This run uses the ASAP7 PDK with modified .lib files. The gates' delay, capacitance and power values were changed, so the results differ from those of the original ASAP7. The other PDK files (.lef, .gds, wire RC) are unchanged.

[src/rtl/router_pkg.sv]
// Shared types and constants for the router destination-side reader.
package router_pkg;

    localparam int HDR_ADDR_W   = 2;
    localparam int HDR_LEN_W    = 6;
    localparam int TIMEOUT_CYC  = 30;
    localparam int RD_DELAY_MAX = 25;
    localparam int DLY_W        = 5;

    typedef enum logic [2:0] {
        ST_IDLE,
        ST_DELAY,
        ST_HDR,
        ST_HWAIT,
        ST_BODY,
        ST_LAST,
        ST_DONE
    } rdr_state_t;

endpackage

[src/rtl/router_sat_cnt.sv]
// Saturating event counter with synchronous clear.
module router_sat_cnt #(
    parameter int WIDTH = 16
) (
    input  logic             clk,
    input  logic             rst,
    input  logic             inc,
    input  logic             clr,
    output logic [WIDTH-1:0] cnt
);

    logic [WIDTH-1:0] cnt_reg;

    always_ff @(posedge clk or negedge rst) begin
        if (!rst) begin
            cnt_reg <= '0;
        end else if (clr) begin
            cnt_reg <= '0;
        end else if (inc && (cnt_reg != '1)) begin
            cnt_reg <= cnt_reg + WIDTH'(1);
        end
    end

    assign cnt = cnt_reg;

endmodule

[src/rtl/router_dest_reader.sv]
// Destination-side packet consumer: reads one router output FIFO, reassembles
// header/payload/parity, checks parity and keeps good/error packet counts.
module router_dest_reader
    import router_pkg::*;
#(
    parameter int RD_DELAY = 0,
    parameter int CNT_W    = 16
) (
    input  logic                  clk,
    input  logic                  rst,
    input  logic                  valid_out,
    input  logic [7:0]            data_out,
    input  logic                  soft_reset,
    output logic                  read_enb,
    output logic [7:0]            pld_data,
    output logic                  pld_valid,
    output logic                  pkt_done,
    output logic [HDR_ADDR_W-1:0] pkt_addr,
    output logic [HDR_LEN_W-1:0]  pkt_len,
    output logic                  parity_err,
    output logic                  pkt_drop,
    output logic [CNT_W-1:0]      good_cnt,
    output logic [CNT_W-1:0]      err_cnt
);

    rdr_state_t            state_reg, state_next;
    logic [DLY_W-1:0]      dly_reg, dly_next;
    logic [HDR_LEN_W:0]    rem_reg, rem_next;
    logic [HDR_LEN_W-1:0]  pay_reg, pay_next;
    logic [7:0]            acc_reg, acc_next;
    logic [HDR_ADDR_W-1:0] hdr_addr_reg, hdr_addr_next;
    logic [HDR_LEN_W-1:0]  hdr_len_reg, hdr_len_next;
    logic                  cap_v_reg;
    logic                  abort_reg;
    logic [7:0]            pld_data_reg;
    logic                  pld_valid_reg, pkt_done_reg, pkt_drop_reg, parity_err_reg;
    logic [HDR_ADDR_W-1:0] pkt_addr_reg;
    logic [HDR_LEN_W-1:0]  pkt_len_reg;
    logic                  rd_state, pld_evt, done_evt, perr_evt, abort_evt;

    assign rd_state  = (state_reg == ST_HDR) || (state_reg == ST_BODY);
    assign read_enb  = rd_state & valid_out;
    assign abort_evt = soft_reset && (state_reg != ST_IDLE);

    always_comb begin
        state_next    = state_reg;
        dly_next      = dly_reg;
        rem_next      = rem_reg;
        pay_next      = pay_reg;
        acc_next      = acc_reg;
        hdr_addr_next = hdr_addr_reg;
        hdr_len_next  = hdr_len_reg;
        pld_evt       = 1'b0;
        done_evt      = 1'b0;
        perr_evt      = 1'b0;
        if (abort_evt) begin
            state_next = ST_IDLE;
        end else begin
            case (state_reg)
                ST_IDLE: begin
                    if (valid_out) begin
                        if (RD_DELAY == 0) begin
                            state_next = ST_HDR;
                        end else begin
                            state_next = ST_DELAY;
                            dly_next   = DLY_W'(RD_DELAY);
                        end
                    end
                end
                ST_DELAY: begin
                    if (dly_reg == DLY_W'(1)) state_next = ST_HDR;
                    else                      dly_next   = dly_reg - DLY_W'(1);
                end
                ST_HDR: begin
                    if (read_enb) state_next = ST_HWAIT;
                end
                ST_HWAIT: begin
                    // Header byte is on data_out now; seed parity and byte counts.
                    hdr_addr_next = data_out[HDR_ADDR_W-1:0];
                    hdr_len_next  = data_out[7:HDR_ADDR_W];
                    acc_next      = data_out;
                    rem_next      = {1'b0, data_out[7:HDR_ADDR_W]} + (HDR_LEN_W+1)'(1);
                    pay_next      = data_out[7:HDR_ADDR_W];
                    state_next    = ST_BODY;
                end
                ST_BODY: begin
                    if (read_enb) begin
                        rem_next = rem_reg - (HDR_LEN_W+1)'(1);
                        if (rem_reg == (HDR_LEN_W+1)'(1)) state_next = ST_LAST;
                    end
                    // The final read is the parity byte, so only pay_reg bytes are payload.
                    if (cap_v_reg && (pay_reg != '0)) begin
                        pay_next = pay_reg - HDR_LEN_W'(1);
                        acc_next = acc_reg ^ data_out;
                        pld_evt  = 1'b1;
                    end
                end
                ST_LAST: begin
                    if (cap_v_reg) begin
                        done_evt   = 1'b1;
                        perr_evt   = (acc_reg != data_out);
                        state_next = ST_DONE;
                    end
                end
                ST_DONE: begin
                    state_next = ST_IDLE;
                end
                default: begin
                    state_next = ST_IDLE;
                end
            endcase
        end
    end

    always_ff @(posedge clk or negedge rst) begin
        if (!rst) begin
            state_reg      <= ST_IDLE;
            dly_reg        <= '0;
            rem_reg        <= '0;
            pay_reg        <= '0;
            acc_reg        <= '0;
            hdr_addr_reg   <= '0;
            hdr_len_reg    <= '0;
            cap_v_reg      <= 1'b0;
            abort_reg      <= 1'b0;
            pld_data_reg   <= '0;
            pld_valid_reg  <= 1'b0;
            pkt_done_reg   <= 1'b0;
            pkt_drop_reg   <= 1'b0;
            pkt_addr_reg   <= '0;
            pkt_len_reg    <= '0;
            parity_err_reg <= 1'b0;
        end else begin
            state_reg      <= state_next;
            dly_reg        <= dly_next;
            rem_reg        <= rem_next;
            pay_reg        <= pay_next;
            acc_reg        <= acc_next;
            hdr_addr_reg   <= hdr_addr_next;
            hdr_len_reg    <= hdr_len_next;
            cap_v_reg      <= read_enb;
            abort_reg      <= abort_evt;
            pkt_drop_reg   <= abort_reg;
            pld_valid_reg  <= pld_evt;
            pkt_done_reg   <= done_evt;
            if (pld_evt) pld_data_reg <= data_out;
            if (done_evt) begin
                pkt_addr_reg   <= hdr_addr_reg;
                pkt_len_reg    <= hdr_len_reg;
                parity_err_reg <= perr_evt;
            end
        end
    end

    // Index 0 counts good packets, index 1 counts parity errors and drops.
    logic [1:0]       cnt_inc;
    logic [CNT_W-1:0] cnt_val [2];

    assign cnt_inc[0] = done_evt & ~perr_evt;
    assign cnt_inc[1] = (done_evt & perr_evt) | abort_reg;

    for (genvar gi = 0; gi < 2; gi++) begin : g_cnt
        router_sat_cnt #(.WIDTH(CNT_W)) u_cnt (
            .clk (clk),
            .rst (rst),
            .inc (cnt_inc[gi]),
            .clr (1'b0),
            .cnt (cnt_val[gi])
        );
    end

    assign good_cnt   = cnt_val[0];
    assign err_cnt    = cnt_val[1];
    assign pld_data   = pld_data_reg;
    assign pld_valid  = pld_valid_reg;
    assign pkt_done   = pkt_done_reg;
    assign pkt_drop   = pkt_drop_reg;
    assign pkt_addr   = pkt_addr_reg;
    assign pkt_len    = pkt_len_reg;
    assign parity_err = parity_err_reg;

    rd_delay_legal: assert property (@(posedge clk) disable iff (!rst)
        (RD_DELAY <= RD_DELAY_MAX) && (RD_DELAY_MAX + 1 < TIMEOUT_CYC));

endmodule

[config.mk]
export PLATFORM = asap7
export DESIGN_NAME = router_dest_reader
export DESIGN_NICKNAME = d
export VERILOG_FILES = /design/src/rtl/router_pkg.sv /design/src/rtl/router_sat_cnt.sv /design/src/rtl/router_dest_reader.sv
export SDC_FILE = /design/constraint.sdc
export NUM_CORES = 1
export LEC_CHECK = 0
export ABC_AREA = 1
export BC_NLDM_LIB_FILES = /design/modified/asap7sc7p5t_AO_RVT_FF_nldm_211120.lib /design/modified/asap7sc7p5t_INVBUF_RVT_FF_nldm_220122.lib /design/modified/asap7sc7p5t_OA_RVT_FF_nldm_211120.lib /design/modified/asap7sc7p5t_SIMPLE_RVT_FF_nldm_211120.lib /design/modified/asap7sc7p5t_SEQ_RVT_FF_nldm_220123.lib
export BUFFER_PORTS_ARGS = -buffer_cell BUFx2_ASAP7_75t_R
export CORE_ASPECT_RATIO = 1.1
export CORE_UTILIZATION = 55
export CORNER = BC
export DETAILED_ROUTE_END_ITERATION = 7
export PLACE_DENSITY_LB_ADDON = 0.05
export SLEW_MARGIN = 20
export SYNTH_ARGS = -nofsm -noshare
export SYNTH_HDL_FRONTEND = slang
export SYNTH_SLANG_ARGS = --single-unit
export TNS_END_PERCENT = 20
[constraint.sdc]
# times in ps, capacitances in fF
create_clock -name clk -period 320 [get_ports clk]
set_clock_uncertainty 20 [all_clocks]
set_input_delay 16 -clock clk [delete_from_list [all_inputs] [get_ports clk]]
set_output_delay 16 -clock clk [all_outputs]
set_load 5 [all_outputs]
[asap7_excerpts/config.mk]
# Excerpt of asap7/config.mk
# A value set with ?= is a default, which the design's own settings replace.
export DONT_USE_CELLS          = *x1p*_ASAP7* *xp*_ASAP7*
export DONT_USE_CELLS          += SDF* ICG*
export IO_PLACER_H             ?= M4
export IO_PLACER_V             ?= M5
export PLACE_DENSITY ?= 0.60
export MIN_ROUTING_LAYER       ?= M2
export MIN_CLK_ROUTING_LAYER   ?= M4
export MAX_ROUTING_LAYER       ?= M7
[asap7_excerpts/tech.lef]
# Excerpt of asap7/lef/asap7_tech_1x_201209.lef
LAYER M2
  TYPE ROUTING ;
  DIRECTION HORIZONTAL ;
  WIDTH 0.018 ;
  PITCH 0.045 0.036 ;
END M2
LAYER M3
  TYPE ROUTING ;
  DIRECTION VERTICAL ;
  PITCH 0.036 ;
  WIDTH 0.018 ;
END M3
LAYER M4
  TYPE ROUTING ;
  DIRECTION HORIZONTAL ;
  PITCH 0.048 ;
  WIDTH 0.024 ;
END M4
LAYER M5
  TYPE ROUTING ;
  DIRECTION VERTICAL ;
  PITCH 0.048 ;
  WIDTH 0.024 ;
END M5
LAYER M6
  TYPE ROUTING ;
  DIRECTION HORIZONTAL ;
  PITCH 0.064 ;
  WIDTH 0.032 ;
END M6
LAYER M7
  TYPE ROUTING ;
  DIRECTION VERTICAL ;
  PITCH 0.064 ;
  WIDTH 0.032 ;
  TYPE ROUTING ;
  DIRECTION VERTICAL ;
END M7
# Excerpt of asap7/lef/asap7sc7p5t_28_R_1x_220121a.lef
SITE asap7sc7p5t
  CLASS CORE ;
  SIZE 0.054 BY 0.270 ;
END asap7sc7p5t
[asap7_excerpts/setRC.tcl]
# Excerpt of asap7/setRC.tcl
# kohm/um and fF/um, for estimates until the routed wires are extracted.
set_layer_rc -layer M2 -resistance 4.62311E-02 -capacitance 1.84542E-01
set_layer_rc -layer M3 -resistance 3.63251E-02 -capacitance 1.53955E-01
set_layer_rc -layer M4 -resistance 2.03083E-02 -capacitance 1.89434E-01
set_layer_rc -layer M5 -resistance 1.93005E-02 -capacitance 1.71593E-01
set_layer_rc -layer M6 -resistance 1.18619E-02 -capacitance 1.76146E-01
set_layer_rc -layer M7 -resistance 1.25311E-02 -capacitance 1.47030E-01
set_wire_rc -signal -resistance 3.23151E-02 -capacitance 1.73323E-01
set_wire_rc -clock -resistance 5.13971E-02 -capacitance 1.44549E-01
[asap7_excerpts/modified/cells.lib]
/* Modified .lib (not the original ASAP7 values) */
/* An excerpt, not the whole library; the values are the modified ones that the flow read. Cells:
   for some kinds of gate, the type with the most instances after synthesis of the first run. It
   also covers part of the worst setup path after synthesis of the first run. Delay tables are given
   for some arcs of that path, cut to the rows and columns near its slews and loads. Of an arc's
   conditions, only those that set its delay on the path are kept. Further tables are examples, with
   their first few index points only. All files have the units and conditions of the first.
   Everything else is left out. */
/* /design/modified/asap7sc7p5t_AO_RVT_FF_nldm_211120.lib (modified) */
library (asap7sc7p5t_AO_RVT_FF_nldm_211120) {
  delay_model : table_lookup;
  capacitive_load_unit (1,ff);
  leakage_power_unit : "1pW";
  time_unit : "1ps";
  voltage_unit : "1V";
  nom_voltage : 0.77;
  lu_table_template (delay_template_7x7_x1) {
    variable_1 : input_net_transition;
    variable_2 : total_output_net_capacitance;
  }
  cell (AO21x1_ASAP7_75t_R) {
    area : 0.08748;
    leakage_power () {
      value : 70.533;
    }
    pin (Y) {
      direction : output;
      function : "(A1 * A2) + (B)";
      timing () {
        related_pin : "A1";
        timing_sense : positive_unate;
        timing_type : combinational;
        cell_rise (delay_template_7x7_x1) {
          index_1 ("5, 10, 20");
          index_2 ("0.72, 1.44, 2.88");
          values ( \
            "17.966, 21.2804, 27.2169", \
            "19.2453, 22.565, 28.4937", \
            "21.3633, 24.7438, 30.7355" \
          );
        }
      }
    }
    pin (A1) {
      direction : input;
      capacitance : 0.465006;
    }
    pin (A2) {
      direction : input;
      capacitance : 0.47563;
    }
    pin (B) {
      direction : input;
      capacitance : 0.475847;
    }
  }
}
/* /design/modified/asap7sc7p5t_INVBUF_RVT_FF_nldm_220122.lib (modified) */
library (asap7sc7p5t_INVBUF_RVT_FF_nldm_211120) {
  lu_table_template (delay_template_7x7_x1) {
    variable_1 : input_net_transition;
    variable_2 : total_output_net_capacitance;
  }
  cell (BUFx2_ASAP7_75t_R) {
    area : 0.0729;
    leakage_power () {
      value : 80.0203;
    }
    pin (Y) {
      direction : output;
      function : "A";
    }
    pin (A) {
      direction : input;
      capacitance : 0.484715;
    }
  }
  cell (BUFx6f_ASAP7_75t_R) {
    area : 0.1458;
    pin (Y) {
      direction : output;
      function : "A";
      timing () {
        related_pin : "A";
        timing_sense : positive_unate;
        timing_type : combinational;
        cell_rise (delay_template_7x7_x1) {
          index_1 ("10, 20, 40");
          index_2 ("5.76, 11.52, 23.04");
          values ( \
            "26.7238, 32.111, 42.0881", \
            "31.4502, 36.8607, 46.8982", \
            "37.9642, 43.5103, 53.5444" \
          );
        }
      }
    }
    pin (A) {
      direction : input;
      capacitance : 1.11985;
    }
  }
  cell (INVx1_ASAP7_75t_R) {
    area : 0.04374;
    leakage_power () {
      value : 27.0714;
    }
    pin (Y) {
      direction : output;
      function : "!A";
      timing () {
        related_pin : "A";
        timing_sense : negative_unate;
        timing_type : combinational;
        cell_fall (delay_template_7x7_x1) {
          index_1 ("10, 20");
          index_2 ("2.88, 5.76");
          values ( \
            "18.1915, 28.7594", \
            "22.9742, 33.9987" \
          );
        }
      }
    }
    pin (A) {
      direction : input;
      capacitance : 0.540136;
    }
  }
}
/* /design/modified/asap7sc7p5t_OA_RVT_FF_nldm_211120.lib (modified) */
library (asap7sc7p5t_OA_RVT_FF_nldm_211120) {
  lu_table_template (delay_template_7x7_x1) {
    variable_1 : input_net_transition;
    variable_2 : total_output_net_capacitance;
  }
  power_lut_template (power_template_7x7_x1) {
    variable_1 : input_transition_time;
    variable_2 : total_output_net_capacitance;
  }
  cell (OAI21x1_ASAP7_75t_R) {
    area : 0.11664;
    leakage_power () {
      value : 75.0912;
    }
    pin (Y) {
      direction : output;
      function : "(!A1 * !A2) + (!B)";
      timing () {
        related_pin : "B";
        timing_sense : negative_unate;
        timing_type : combinational;
        when : "(!A1 * A2)";
        cell_fall (delay_template_7x7_x1) {
          index_1 ("10, 20, 40");
          index_2 ("0.72, 1.44, 2.88");
          values ( \
            "8.329, 10.023, 13.1585", \
            "10.3468, 12.5606, 16.2997", \
            "12.9526, 15.8427, 20.7121" \
          );
        }
      }
      internal_power () {
        related_pin : "B";
        when : "(!A1 * A2)";
        rise_power (power_template_7x7_x1) {
          index_1 ("5, 10, 20");
          index_2 ("0.72, 1.44");
          values ( \
            "0.273482, 0.27877", \
            "0.267146, 0.270337", \
            "0.267222, 0.269644" \
          );
        }
      }
    }
    pin (A1) {
      direction : input;
      capacitance : 1.27639;
    }
    pin (A2) {
      direction : input;
      capacitance : 1.11129;
    }
    pin (B) {
      direction : input;
      capacitance : 1.42026;
    }
  }
}
/* /design/modified/asap7sc7p5t_SIMPLE_RVT_FF_nldm_211120.lib (modified) */
library (asap7sc7p5t_SIMPLE_RVT_FF_nldm_250407) {
  lu_table_template (delay_template_7x7) {
    variable_1 : input_net_transition;
    variable_2 : total_output_net_capacitance;
  }
  power_lut_template (power_template_7x7) {
    variable_1 : input_transition_time;
    variable_2 : total_output_net_capacitance;
  }
  cell (AND3x1_ASAP7_75t_R) {
    area : 0.08748;
    cell_leakage_power : 63.1927;
    leakage_power () {
      value : 63.1927;
    }
    pin (Y) {
      direction : output;
      function : "(A * B * C)";
      timing () {
        related_pin : "A";
        timing_sense : positive_unate;
        timing_type : combinational;
        cell_rise (delay_template_7x7) {
          index_1 ("5, 10");
          index_2 ("0.72, 1.44, 2.88");
          values ( \
            "24.693, 28.7062, 35.5591", \
            "26.6616, 30.6525, 37.4947" \
          );
        }
      }
    }
    pin (A) {
      direction : input;
      capacitance : 0.529191;
    }
    pin (B) {
      direction : input;
      capacitance : 0.496082;
    }
    pin (C) {
      direction : input;
      capacitance : 0.522788;
    }
  }
  cell (NAND2x1_ASAP7_75t_R) {
    area : 0.08748;
    cell_leakage_power : 61.3392;
    leakage_power () {
      value : 61.3392;
    }
    pin (Y) {
      direction : output;
      function : "(!A) + (!B)";
      timing () {
        related_pin : "B";
        timing_sense : negative_unate;
        timing_type : combinational;
        cell_rise (delay_template_7x7) {
          index_1 ("20, 40");
          index_2 ("0.72, 1.44, 2.88, 5.76");
          values ( \
            "10.8499, 13.8672, 18.646, 27.0199", \
            "14.3961, 18.3492, 24.6228, 34.4374" \
          );
        }
      }
      internal_power () {
        related_pin : "B";
        rise_power (power_template_7x7) {
          index_1 ("5, 10");
          index_2 ("0.72, 1.44, 2.88");
          values ( \
            "0.222733, 0.243519, 0.262538", \
            "0.203146, 0.22118, 0.242156" \
          );
        }
      }
    }
    pin (A) {
      direction : input;
      capacitance : 1.20846;
    }
    pin (B) {
      direction : input;
      capacitance : 1.21022;
    }
  }
  cell (NOR2x1_ASAP7_75t_R) {
    area : 0.08748;
    cell_leakage_power : 20.6428;
    leakage_power () {
      value : 20.6428;
    }
    pin (Y) {
      direction : output;
      function : "(!A * !B)";
      timing () {
        related_pin : "B";
        timing_sense : negative_unate;
        timing_type : combinational;
        cell_fall (delay_template_7x7) {
          index_1 ("20, 40");
          index_2 ("1.44, 2.88");
          values ( \
            "15.9971, 21.8544", \
            "20.3237, 28.0104" \
          );
        }
      }
    }
    pin (A) {
      direction : input;
      capacitance : 1.15481;
    }
    pin (B) {
      direction : input;
      capacitance : 1.17044;
    }
  }
  cell (OR2x2_ASAP7_75t_R) {
    area : 0.08748;
    cell_leakage_power : 83.3032;
    leakage_power () {
      value : 83.3032;
    }
    pin (Y) {
      direction : output;
      function : "(A) + (B)";
      timing () {
        related_pin : "A";
        timing_sense : positive_unate;
        timing_type : combinational;
        cell_rise (delay_template_7x7) {
          index_1 ("5, 10");
          index_2 ("1.44, 2.88, 5.76");
          values ( \
            "17.8546, 20.7987, 25.9889", \
            "19.8055, 22.742, 27.9417" \
          );
        }
      }
    }
    pin (A) {
      direction : input;
      capacitance : 0.470778;
    }
    pin (B) {
      direction : input;
      capacitance : 0.469074;
    }
  }
  cell (TIEHIx1_ASAP7_75t_R) {
    area : 0.04374;
    cell_leakage_power : 0.570798;
    leakage_power () {
      value : 0.570798;
    }
    pin (H) {
      direction : output;
      function : "1";
    }
  }
  cell (XOR2x2_ASAP7_75t_R) {
    area : 0.16038;
    cell_leakage_power : 121.444;
    leakage_power () {
      value : 121.444;
    }
    pin (Y) {
      direction : output;
      function : "(A * !B) + (!A * B)";
      timing () {
        related_pin : "A";
        timing_sense : non_unate;
        timing_type : combinational;
        cell_rise (delay_template_7x7) {
          index_1 ("5, 10");
          index_2 ("1.44, 2.88");
          values ( \
            "40.1352, 44.6271", \
            "42.6847, 47.1837" \
          );
        }
      }
    }
    pin (A) {
      direction : input;
      capacitance : 1.08545;
    }
    pin (B) {
      direction : input;
      capacitance : 1.1791;
    }
  }
}
/* /design/modified/asap7sc7p5t_SEQ_RVT_FF_nldm_220123.lib (modified) */
library (asap7sc7p5t_SEQ_RVT_FF_nldm_220123) {
  lu_table_template (delay_template_7x7) {
    variable_1 : input_net_transition;
    variable_2 : total_output_net_capacitance;
  }
  power_lut_template (passive_power_template_7x1) {
    variable_1 : input_transition_time;
  }
  cell (DFFASRHQNx1_ASAP7_75t_R) {
    area : 0.37908;
    leakage_power () {
      value : 110.589;
    }
    pin (QN) {
      direction : output;
      function : "IQN";
      timing () {
        related_pin : "CLK";
        timing_sense : non_unate;
        timing_type : rising_edge;
        cell_fall (delay_template_7x7) {
          index_1 ("5, 10, 20");
          index_2 ("1.44, 2.88, 5.76");
          values ( \
            "44.0804, 50.9647, 61.465", \
            "45.7559, 52.641, 63.1381", \
            "48.8036, 55.698, 66.1957" \
          );
        }
      }
    }
    pin (CLK) {
      direction : input;
      capacitance : 0.452837;
      internal_power () {
        when : "(!D * !RESETN * !SETN * !QN)";
        rise_power (passive_power_template_7x1) {
          index_1 ("5, 10");
          values ( \
            "0.28098, 0.276914" \
          );
        }
      }
    }
    pin (D) {
      direction : input;
      capacitance : 0.561086;
    }
    pin (RESETN) {
      direction : input;
      capacitance : 0.722618;
    }
    pin (SETN) {
      direction : input;
      capacitance : 1.04801;
    }
    ff (IQN,IQNN) {
      clear : "!SETN";
      clocked_on : "CLK";
      next_state : "!D";
      preset : "!RESETN";
    }
  }
}
# results with the modified .lib
# Word level (Yosys, flattened, before mapping)
# Cells that the tools add are included.
dict set report totals {
  rom_bits 0
  ff_bits 91
  mem_bits_rw 0
  elab_cells 87
  in_bits 12
  n_memories 0
  out_inout_bits 53
  latchBits 0
}
dict set report classes {
  shifts 0
  addsub 6
  n_eq_ne 18
  div_mod_pow 0
  reduce_logical 14
  bitwise_logic 8
  n_lt_le_gt_ge 0
  muxes 23
  n_mul 0
}
# op n
set ops {}
lappend ops {{adder 16 x 1 -> 16 bit (second input constant)} 2}
lappend ops {{inequality test 16 bit (second input constant)} 2}
lappend ops {{2-to-1 mux 3 bit} 7}
lappend ops {{case mux 3 bit (6 select lines)} 1}
lappend ops {{case mux 8 bit (2 select lines)} 1}
lappend ops {{inequality test 3 bit (second input constant)} 5}
lappend ops {{case mux 7 bit (2 select lines)} 1}
lappend ops {{case mux 6 bit (2 select lines)} 1}
lappend ops {{2-to-1 mux 1 bit} 9}
lappend ops {{AND reduction 3 bit} 3}
lappend ops {{2-to-1 mux 8 bit} 1}
lappend ops {{inequality test 8 bit} 1}
lappend ops {{bitwise XOR 8 bit} 1}
lappend ops {{adder 6 x 1 -> 7 bit (second input constant)} 1}
lappend ops {{== test 7 x 1 -> 1 bit (second input constant)} 1}
lappend ops {{2-to-1 mux 7 bit} 1}
lappend ops {{subtractor 7 x 1 -> 7 bit (second input constant)} 1}
lappend ops {{== test 3 x 2 -> 1 bit (second input constant)} 2}
lappend ops {{== test 3 bit (second input constant)} 2}
lappend ops {{2-to-1 mux 6 bit} 1}
lappend ops {{AND reduction 6 bit} 1}
lappend ops {{nonzero test 6 bit} 1}
lappend ops {{subtractor 6 x 1 -> 6 bit (second input constant)} 1}
lappend ops {{== test 5 x 1 -> 1 bit (second input constant)} 1}
lappend ops {{other kinds (14)} 21}

# Longest topological paths before layout
# Gate-level depths: netlist of the first run.
dict set report depth {
  word_depth 7
  ltp_mapped 11
  mapped_depth_nobuf 9
}

# Cells and area by module
# A second synthesis of the first run with hierarchy kept.
dict set report unflattened {
  hier_cells 755
  hier_area_um2 98.969
}
# module seq_area_each_um2 cells_each instances area_each_um2
set by_module_without_submodules {}
lappend by_module_without_submodules {router_dest_reader 22.366 399 1 54.033}
lappend by_module_without_submodules {router_sat_cnt 6.065 178 2 22.468}

# Worst setup path before layout of the first run
# No wires, ideal clock.
dict set report synth_path {
  kind {flip-flop to flip-flop}
  start {reg pay_reg[0]}
  end {reg pay_reg[5]}
  slack_ps -16.4
  arrival_ps 299.6
  setup_time_ps 16.8
  period_less_slack_ps 336.4
  path_buffers 2
  stages_incl_launch_ff 12
  path_cell_list {DFFASRHQNx1 > NAND2x1 > NOR2x1 > NAND2x1 > NOR2x1 > NAND2x1 > INVx1 > OAI21x1 > BUFx6f > BUFx4f > OAI21x1 > OAI21x1}
}
dict set report synth_via {
  elab_chain_cells 4
  elab_cells_between_ends 7
  classes_between {1 x add/sub; 1 x eq/ne; 2 x mux; 3 x reduce/logical}
}
# element line
set synth_lines {}
lappend synth_lines {{start: declaration} router_dest_reader.sv:29} ;# logic [HDR_LEN_W-1:0] pay_reg, pay_next;
lappend synth_lines {{start signal: assignment} router_dest_reader.sv:137} ;# pay_reg <= pay_next;
lappend synth_lines {{parallel branches: the longest is 4 deep, another holds subtractor 6 x 1 -> 6 bit} n/a}
# Several ways; the timed one is not identified. The select of a mux whose other input is x is not followed.
# A chain may end at the register's enable or synchronous reset.

# Worst setup path in the final report of the first run
dict set report layout_path {
  start {reg state_reg[1]}
  end {out read_enb}
}
dict set report layout_via {
  elab_chain_cells 3
  elab_cells_between_ends 4
  classes_between {2 x eq/ne; 1 x bitwise; 1 x reduce/logical}
}
# element line
set layout_lines {}
lappend layout_lines {{start: declaration} router_dest_reader.sv:26} ;# rdr_state_t state_reg, state_next;
lappend layout_lines {{start signal: assignment} router_dest_reader.sv:134} ;# state_reg <= state_next;
lappend layout_lines {{== test 3 x 2 -> 1 bit or == test 3 bit (tied branches)} router_dest_reader.sv:41} ;# assign rd_state = (state_reg == ST_HDR) || (state_reg == ST_BODY);
lappend layout_lines {{logical OR 1 bit *} router_dest_reader.sv:41}
lappend layout_lines {{bitwise AND 1 bit *} router_dest_reader.sv:42} ;# assign read_enb = rd_state & valid_out;
lappend layout_lines {{end: declaration} router_dest_reader.sv:14} ;# output logic read_enb,
# Every way passes the cells marked *; elsewhere a longest branch is shown, timed or not.

# Use of the excerpt's cells after synthesis of the first run
# cell_type n area_um2
set synth_cell_usage {}
lappend synth_cell_usage {NAND2x1 134 11.722}
lappend synth_cell_usage {INVx1 105 4.593}
lappend synth_cell_usage {DFFASRHQNx1 91 34.496}
lappend synth_cell_usage {OAI21x1 90 10.498}
lappend synth_cell_usage {NOR2x1 52 4.549}
lappend synth_cell_usage {AO21x1 34 2.974}
lappend synth_cell_usage {XOR2x2 23 3.689}
lappend synth_cell_usage {BUFx2 10 0.729}
lappend synth_cell_usage {OR2x2 8 0.700}
lappend synth_cell_usage {AND3x1 6 0.525}
lappend synth_cell_usage {BUFx6f 4 0.583}
lappend synth_cell_usage {TIEHIx1 1 0.044}
lappend synth_cell_usage {{other types (21)} 113 14.041}
lappend synth_cell_usage {{all cells} 671 89.142}

# Worst setup path after synthesis of the first run, arc by arc
# No wires, ideal clock.
dict set report synth_launch {
  kind {flip-flop to flip-flop}
  launch_clk_at_ps 0.0
}
# cell_type arc edges input_transition_ps fanout output_load_fF cell_delay_ps
set synth_path_arcs {}
lappend synth_path_arcs {DFFASRHQNx1 {CLK to QN} {rise to fall} 0.0 4 3.98 53.3}
lappend synth_path_arcs {NAND2x1 {A to Y} {fall to rise} 34.9 2 1.63 20.5}
lappend synth_path_arcs {NOR2x1 {B to Y} {rise to fall} 22.9 3 2.35 20.5}
lappend synth_path_arcs {NAND2x1 {B to Y} {fall to rise} 27.1 4 3.96 24.1}
lappend synth_path_arcs {NOR2x1 {B to Y} {rise to fall} 34.9 2 1.88 21.4}
lappend synth_path_arcs {NAND2x1 {B to Y} {fall to rise} 29.4 2 1.36 15.6}
lappend synth_path_arcs {INVx1 {A to Y} {rise to fall} 19.9 2 3.47 25.2}
lappend synth_path_arcs {OAI21x1 {A2 to Y} {fall to rise} 33.3 1 1.12 14.7}
lappend synth_path_arcs {BUFx6f {A to Y} {rise to rise} 17.9 10 11.17 35.5}
lappend synth_path_arcs {BUFx4f {A to Y} {rise to rise} 27.3 10 12.11 45.6}
lappend synth_path_arcs {OAI21x1 {B to Y} {rise to fall} 39.8 1 1.42 15.7}
lappend synth_path_arcs {OAI21x1 {B to Y} {fall to rise} 19.1 1 0.56 7.5}
dict set report synth_capture {
  arrival_ps 299.6
  required_time_ps 283.2
  slack_ps -16.4
}

# results with the modified .lib
==> reports/metrics.cfg, run 1 <==
[run_status]
status=complete, but fails checks
violations=negative setup slack

[hold_path]
hold_path.class=in2reg

[floorplanning]
dieArea_sq_um=217.0
io_pins=65
fp-row-count=49
chipWidth_um=14.14
core_sq_um=160.0
start_util=0.5570
die_y_um=15.35

[power]
combPwrFrac=0.503
pwr-share-seq=0.364
power.switching_mw=0.7946
power_mw=1.610
sw_frac_of_total=0.4934
internal_power_mw=0.8157
p_leak_nw=45.07
peakVddDrop_mv=3.450
pwr-share-clk=0.134
p_per_area_nw_per_um2=15250

[cells_and_area]
final_area_sq_um=105.6
finalNonFillerCells=978
antenna_cells=0
largest_reg_flops=32
nFillCells=916
syn2layout_area_growth_pct=18.48
drive_gt1_frac=0.2636
nNetsFinal=887

[synthesis]
synth_seq_cells=91
syn_inst=671
syn-cell-area_sq_um=89.14
yosysSeqAreaShare=0.3870
async_flop_share=1.000
syn_area_per_cell_sq_um=0.1328
yosysWarnings=1
synth_ff_type=DFFASRHQNx1
synth_cell_type_count=33

[sta]
rsz0062_at_grt=true
period_minus_slack_ps=337.3
hold_viol_final=0
maxSlewHeadroom=0.6515
fmax_ghz=2.965
final.setup.worst_slack_ps=-17.29
setup_viol=37
holdWs_ps=7.324
slew_violations=0
fin_tns_setup_ps=-249.4
post-route-period-util=1.054
worstMarginPinSlew_ps=111.5

[drt]
wl_m2_um=594
drt_iter0_markers=153
vias=6115
drt_wl_total_mm=1.680
routed-wl-m4_um=118
ant_nets=0
m3_length_um=919
drc=0
drtPass1Iterations=4
wl_per_cell_um=1.718
drt-vias-per-instance=6.253

[worst_setup_path]
cp-start-kind=register
end_kind=output pin
path_class=reg2out
cp_max_fo=2
cp.required_ps=284
cp_data_arrival_time_ps=301

[clock_network]
clk_path_buf_depth=2
htree_levels=3
insertion_delay_ps=96
numCtsBuffers=9
root_buffer=BUFx4
clkSinkCount=91
cts_tree=done
path_clk_slew_ps=37

[flow_run]
drv_cap=0

[global_route]
grt_first_pass_wirelength_mm=2.729
grt_pass1_vias=5925
grt_start_max_net_pins=49
grt-ovfl-total=0
grt_use_total=0.09822

[place]
place.gp.congestion=0.5440
place_hpwl_mm=1.191
portBuffers=64
placed_cells=912
placed_cell_area_sq_um=99.74

[cell type report]
type	instances	area (sq um)	area share
clock buffers	9	0.9185	0.008697
clock inverters	7	0.5978	0.005660
inverters	115	5.468	0.05177
multi-input cells	435	46.38	0.4391
flip-flops and latches	91	34.50	0.3266
well taps	98	2.858	0.02706
tie cells	91	3.980	0.03769
repair buffers	132	10.92	0.1034
[layer usage]
| layer | part of all wire | global-route usage |
|---|---|---|
| M2 | 0.35 | 0.2075 |
| M3 | 0.55 | 0.2198 |
| M4 | 0.070 | 0.02115 |
| M5 | 0.028 | 0.02766 |
| M6 | 0 | 0 |
| M7 | 0 | 0 |
[stage by stage]
step           utilization  worst slack (ps)
3_5_place_dp        0.6233             5.058
5_1_grt             0.6600            -32.60
2_1_floorplan            -            -5.376
3_3_place_gp        0.6233             13.89
4_1_cts             0.6553            -19.57
6_report            0.6600            -17.29
[power groups by stage]
stage                     Sequential (mW)  Combinational [mW]  Clock, mW
final                               0.586               0.809      0.215
after global routing                0.595               0.851      0.231
after CTS                           0.584               0.799      0.218
after detailed placement            0.600               0.756          0
after global placement              0.595               0.748          0
after floorplan                     0.575               0.674          0
[path summary, 6_finish.rpt]
check	depth (start not counted)	end	slack, ps	startpoint
max in group asynchronous	5	rem_reg[1]$_DFFE_PN0P_	224	rst
min in group asynchronous	5	pkt_len[4]$_DFFE_PN0P_	15	rst
hold reg to reg	1	g_cnt[1].u_cnt.cnt[15]$_DFFE_PN0P_	21	g_cnt[1].u_cnt.cnt[15]$_DFFE_PN0P_
setup / recovery	6	read_enb	-17	state_reg[1]$_DFFE_PN0P_
setup reg to reg	9	g_cnt[1].u_cnt.cnt[14]$_DFFE_PN0P_	-11	state_reg[2]$_DFFE_PN0P_
hold / removal	5	cap_v_reg$_DFF_PN0_	7	valid_out
[cells by family after synthesis]
kind of cell    share of synthesized area
simple gates                       0.2857
other cells                     0.0004907
xor+xnor                          0.04318
buf+inv                           0.09388
compound gates                     0.1897
flops                              0.3870
[worst max-delay path, cell delays in order (launching register included)]
cell         delay, ps
DFFASRHQNx1         55
NAND2x1             20
NOR2x1              19
BUFx6f              31
AO21x1              26
AND2x2              27
BUFx6f              28
[cell usage in the layout (no fill, tap or decap), types with 2 or more instances in the layout]
| cell type | count |
|---|---|
| BUFx4f | 2 |
| BUFx2 | 99 |
| OR2x2 | 8 |
| AOI21x1 | 7 |
| NOR2x1 | 52 |
| BUFx3 | 18 |
| INVx2 | 7 |
| DFFASRHQNx1 | 91 |
| NAND3x1 | 29 |
| OAI22x1 | 4 |
| OAI21x1 | 90 |
| XOR2x2 | 23 |
| INVx5 | 3 |
| BUFx6f | 13 |
| BUFx4 | 9 |
| NAND2x2 | 6 |
| INVx4 | 7 |
| INVx3 | 5 |
| NOR2x2 | 6 |
| OR4x1 | 6 |
| INVx1 | 100 |
| TIEHIx1 | 91 |
| AND3x1 | 6 |
| OA21x2 | 20 |
| AO21x1 | 34 |
| AND2x2 | 4 |
| NAND2x1 | 134 |
[cells in the mapped netlist (4+ instances only)]
cell	number	area, sq um
AOI21x1	7	0.8165
NOR2x1	52	4.549
BUFx4f	7	0.8165
AND3x1	6	0.5249
OR4x1	6	0.6124
INVx1	105	4.593
BUFx3	8	0.6998
OAI22x1	4	0.5832
AO21x1	34	2.974
NAND3x1	29	4.651
OR2x2	8	0.6998
BUFx6f	4	0.5832
NAND2x1	134	11.72
AND2x2	4	0.3499
BUFx2	10	0.7290
XOR2x2	23	3.689
OAI21x1	90	10.50
INVx2	6	0.3499
OA21x2	20	2.041
DFFASRHQNx1	91	34.50
NAND2x2	5	0.7290
NOR2x2	6	0.8748
[repair_timing]
| action | 4_1_cts | 5_1_grt |
|---|---|---|
| pin swaps | 3 | 4 |
| hold buffers | 38 | 0 |
| gates cloned | 0 | 2 |
| hold endpoints to repair | 141 | 0 |
| setup buffers | 7 | 3 |
| gates resized for setup | 9 | 14 |
| endpoints found under the setup margin | 3 | 54 |
No activity file was read; power rests on OpenSTA's default activity.
==> run 2, diff against run 1 <==
--- a/config.mk
+++ b/config.mk
@@ -7,11 +7,11 @@
 export LEC_CHECK = 0
 export ABC_AREA = 1
 export BC_NLDM_LIB_FILES = /design/modified/asap7sc7p5t_AO_RVT_FF_nldm_211120.lib /design/modified/asap7sc7p5t_INVBUF_RVT_FF_nldm_220122.lib /design/modified/asap7sc7p5t_OA_RVT_FF_nldm_211120.lib /design/modified/asap7sc7p5t_SIMPLE_RVT_FF_nldm_211120.lib /design/modified/asap7sc7p5t_SEQ_RVT_FF_nldm_220123.lib
-export BUFFER_PORTS_ARGS = -buffer_cell BUFx2_ASAP7_75t_R
 export CORE_ASPECT_RATIO = 1.1
 export CORE_UTILIZATION = 55
 export CORNER = BC
 export DETAILED_ROUTE_END_ITERATION = 7
+export DONT_BUFFER_PORTS = 1
 export PLACE_DENSITY_LB_ADDON = 0.05
 export SLEW_MARGIN = 20
 export SYNTH_ARGS = -nofsm -noshare
# results with the modified .lib
==> reports/metrics.cfg, run 2 (synthesis results as in run 1) <==
[global_route]
grt-ovfl-total=0
grt_pass1_vias=5608
grt_start_max_net_pins=92
grt_use_total=0.09516
grt_first_pass_wirelength_mm=2.645

[power]
power_mw=1.579
peakVddDrop_mv=3.961
p_leak_nw=43.76
p_per_area_nw_per_um2=15280

[floorplanning]
core_sq_um=160.0
dieArea_sq_um=217.0
fp-row-count=49
die_y_um=15.35
chipWidth_um=14.14
io_pins=65
start_util=0.5570

[hold_path]
hp-start=soft_reset
hold_path_depth=6
hold_path.class=in2reg
min_to=pkt_done$_DFF_PN0_

[drt]
drc=0
vias=5921
drtPass1Iterations=2
wl_per_cell_um=1.721
drt-vias-per-instance=6.279
drt_iter0_markers=118
drt_wl_total_mm=1.623
ant_nets=0

[cells_and_area]
antenna_cells=0
final_area_sq_um=103.3
nNetsFinal=852
multi_input_area_sq_um=46.44
largest_reg_flops=32
nFillCells=883
layout_common_cells=134 x NAND2x1, 101 x INVx1, 91 x DFFASRHQNx1, 91 x TIEHIx1, 90 x OAI21x1
final_common_cell=NAND2x1
finalNonFillerCells=943
seq_area_sq_um=34.50
syn2layout_area_growth_pct=15.87
drive_gt1_frac=0.2320

[worst_setup_path]
path_class=reg2out
cp_data_arrival_time_ps=279
cp.required_ps=284
r2r_slack_ps=6
rr_worst_depth=9
cp-start-kind=register
cp_max_fo=4
end_kind=output pin
reg2reg_from=state_reg[0]$_DFFE_PN0P_
regToRegEndpoint=g_cnt[1].u_cnt.cnt[14]$_DFFE_PN0P_

[clock_network]
htree_levels=3
numCtsBuffers=9
insertion_delay_ps=93
cts_tree=done
path_clk_slew_ps=35
clk_path_buf_depth=2
root_buffer=BUFx4
clkSinkCount=91

[flow_run]
drv_cap=0

[sta]
fin_tns_setup_ps=0
post-route-period-util=0.9835
worstMarginPinSlew_ps=181.2
slew_violations=0
fmax_ghz=3.178
setup_viol=0
hold_viol_final=0
period_minus_slack_ps=314.7
rsz0062_at_grt=true
maxSlewHeadroom=0.4339
holdWs_ps=4.772

[place]
portBuffers=0
place.gp.congestion=0.5519
placed_cell_area_sq_um=97.22
place_hpwl_mm=1.175
placed_cells=874

[run_status]
status=finished clean

==> run 2: changes by cell type in the layout (fill, tap and decap cells not counted), sizes merged <==
cell  delta
INV      -3
BUF     -32
==> run 2: where the power goes <==
part	total (mW)	switching [mW]	leakage [nW]	internal (mW)
Combinational	0.782	0.508	37.0	0.274
Clock	0.216	0.138	1.01	0.0772
Sequential	0.581	0.131	5.79	0.451
Total	1.58	0.777	43.8	0.802
==> run 2: metal layers <==
metal,GRT usage,routed length [um],vias up
M2,0.2086,586,3265
M7,0,0,-
M4,0.01948,127,51
M6,0,0,0
M1,-,-,2331
M5,0.02901,61,0
M3,0.2057,849,274
==> run 2: worst max-delay path by stage <==
| stage | slack, ps | startpoint | end | cells after the start |
|---|---|---|---|---|
| final | 5 | state_reg[1]$_DFFE_PN0P_ | read_enb | 5 |
| after global routing | -9 | state_reg[1]$_DFFE_PN0P_ | read_enb | 5 |
| after CTS | 1 | state_reg[1]$_DFFE_PN0P_ | read_enb | 5 |
| after detailed placement | 16 | state_reg[1]$_DFFE_PN0P_ | g_cnt[1].u_cnt.cnt[14]$_DFFE_PN0P_ | 8 |
| after global placement | 18 | state_reg[1]$_DFFE_PN0P_ | g_cnt[1].u_cnt.cnt[14]$_DFFE_PN0P_ | 8 |
| after floorplan | -5 | g_cnt[1].u_cnt.cnt[0]$_DFFE_PN0P_ | g_cnt[1].u_cnt.cnt[7]$_DFFE_PN0P_ | 10 |
==> run 2: repair_timing <==
item / 4_1_cts / 5_1_grt
pin swaps: 2 / 3
hold endpoints to repair: 179 / 1
setup buffers: 5 / 0
hold buffers: 46 / 1
cloned: 0 / 1
endpoints found under the setup margin: 1 / 42
==> run 2: worst max-delay path, cell delays in order, from the launching register on <==
cell,delay (ps)
DFFASRHQNx1,61
NAND2x1,18
NOR2x1,18
BUFx6f,31
AO21x1,27
AND2x4,30
==> run 2: area by class of cell <==
| class | count | area share |
|---|---|---|
| Clock buffer | 12 | 0.01143 |
| Clock inverter | 4 | 0.003388 |
| Inverter | 115 | 0.05223 |
| Multi-Input combinational cell | 435 | 0.4496 |
| Sequential cell | 91 | 0.3340 |
| Tap cell | 98 | 0.02767 |
| Tie cell | 91 | 0.03854 |
| Timing Repair Buffer | 97 | 0.08314 |
==> run 2: through the flow <==
stage               utilization  worst slack (ps)
floorplan                     -            -5.376
global placement         0.6075             18.22
detailed placement       0.6075             15.97
CTS                      0.6436             1.369
global route             0.6454            -9.461
finish                   0.6454             5.295
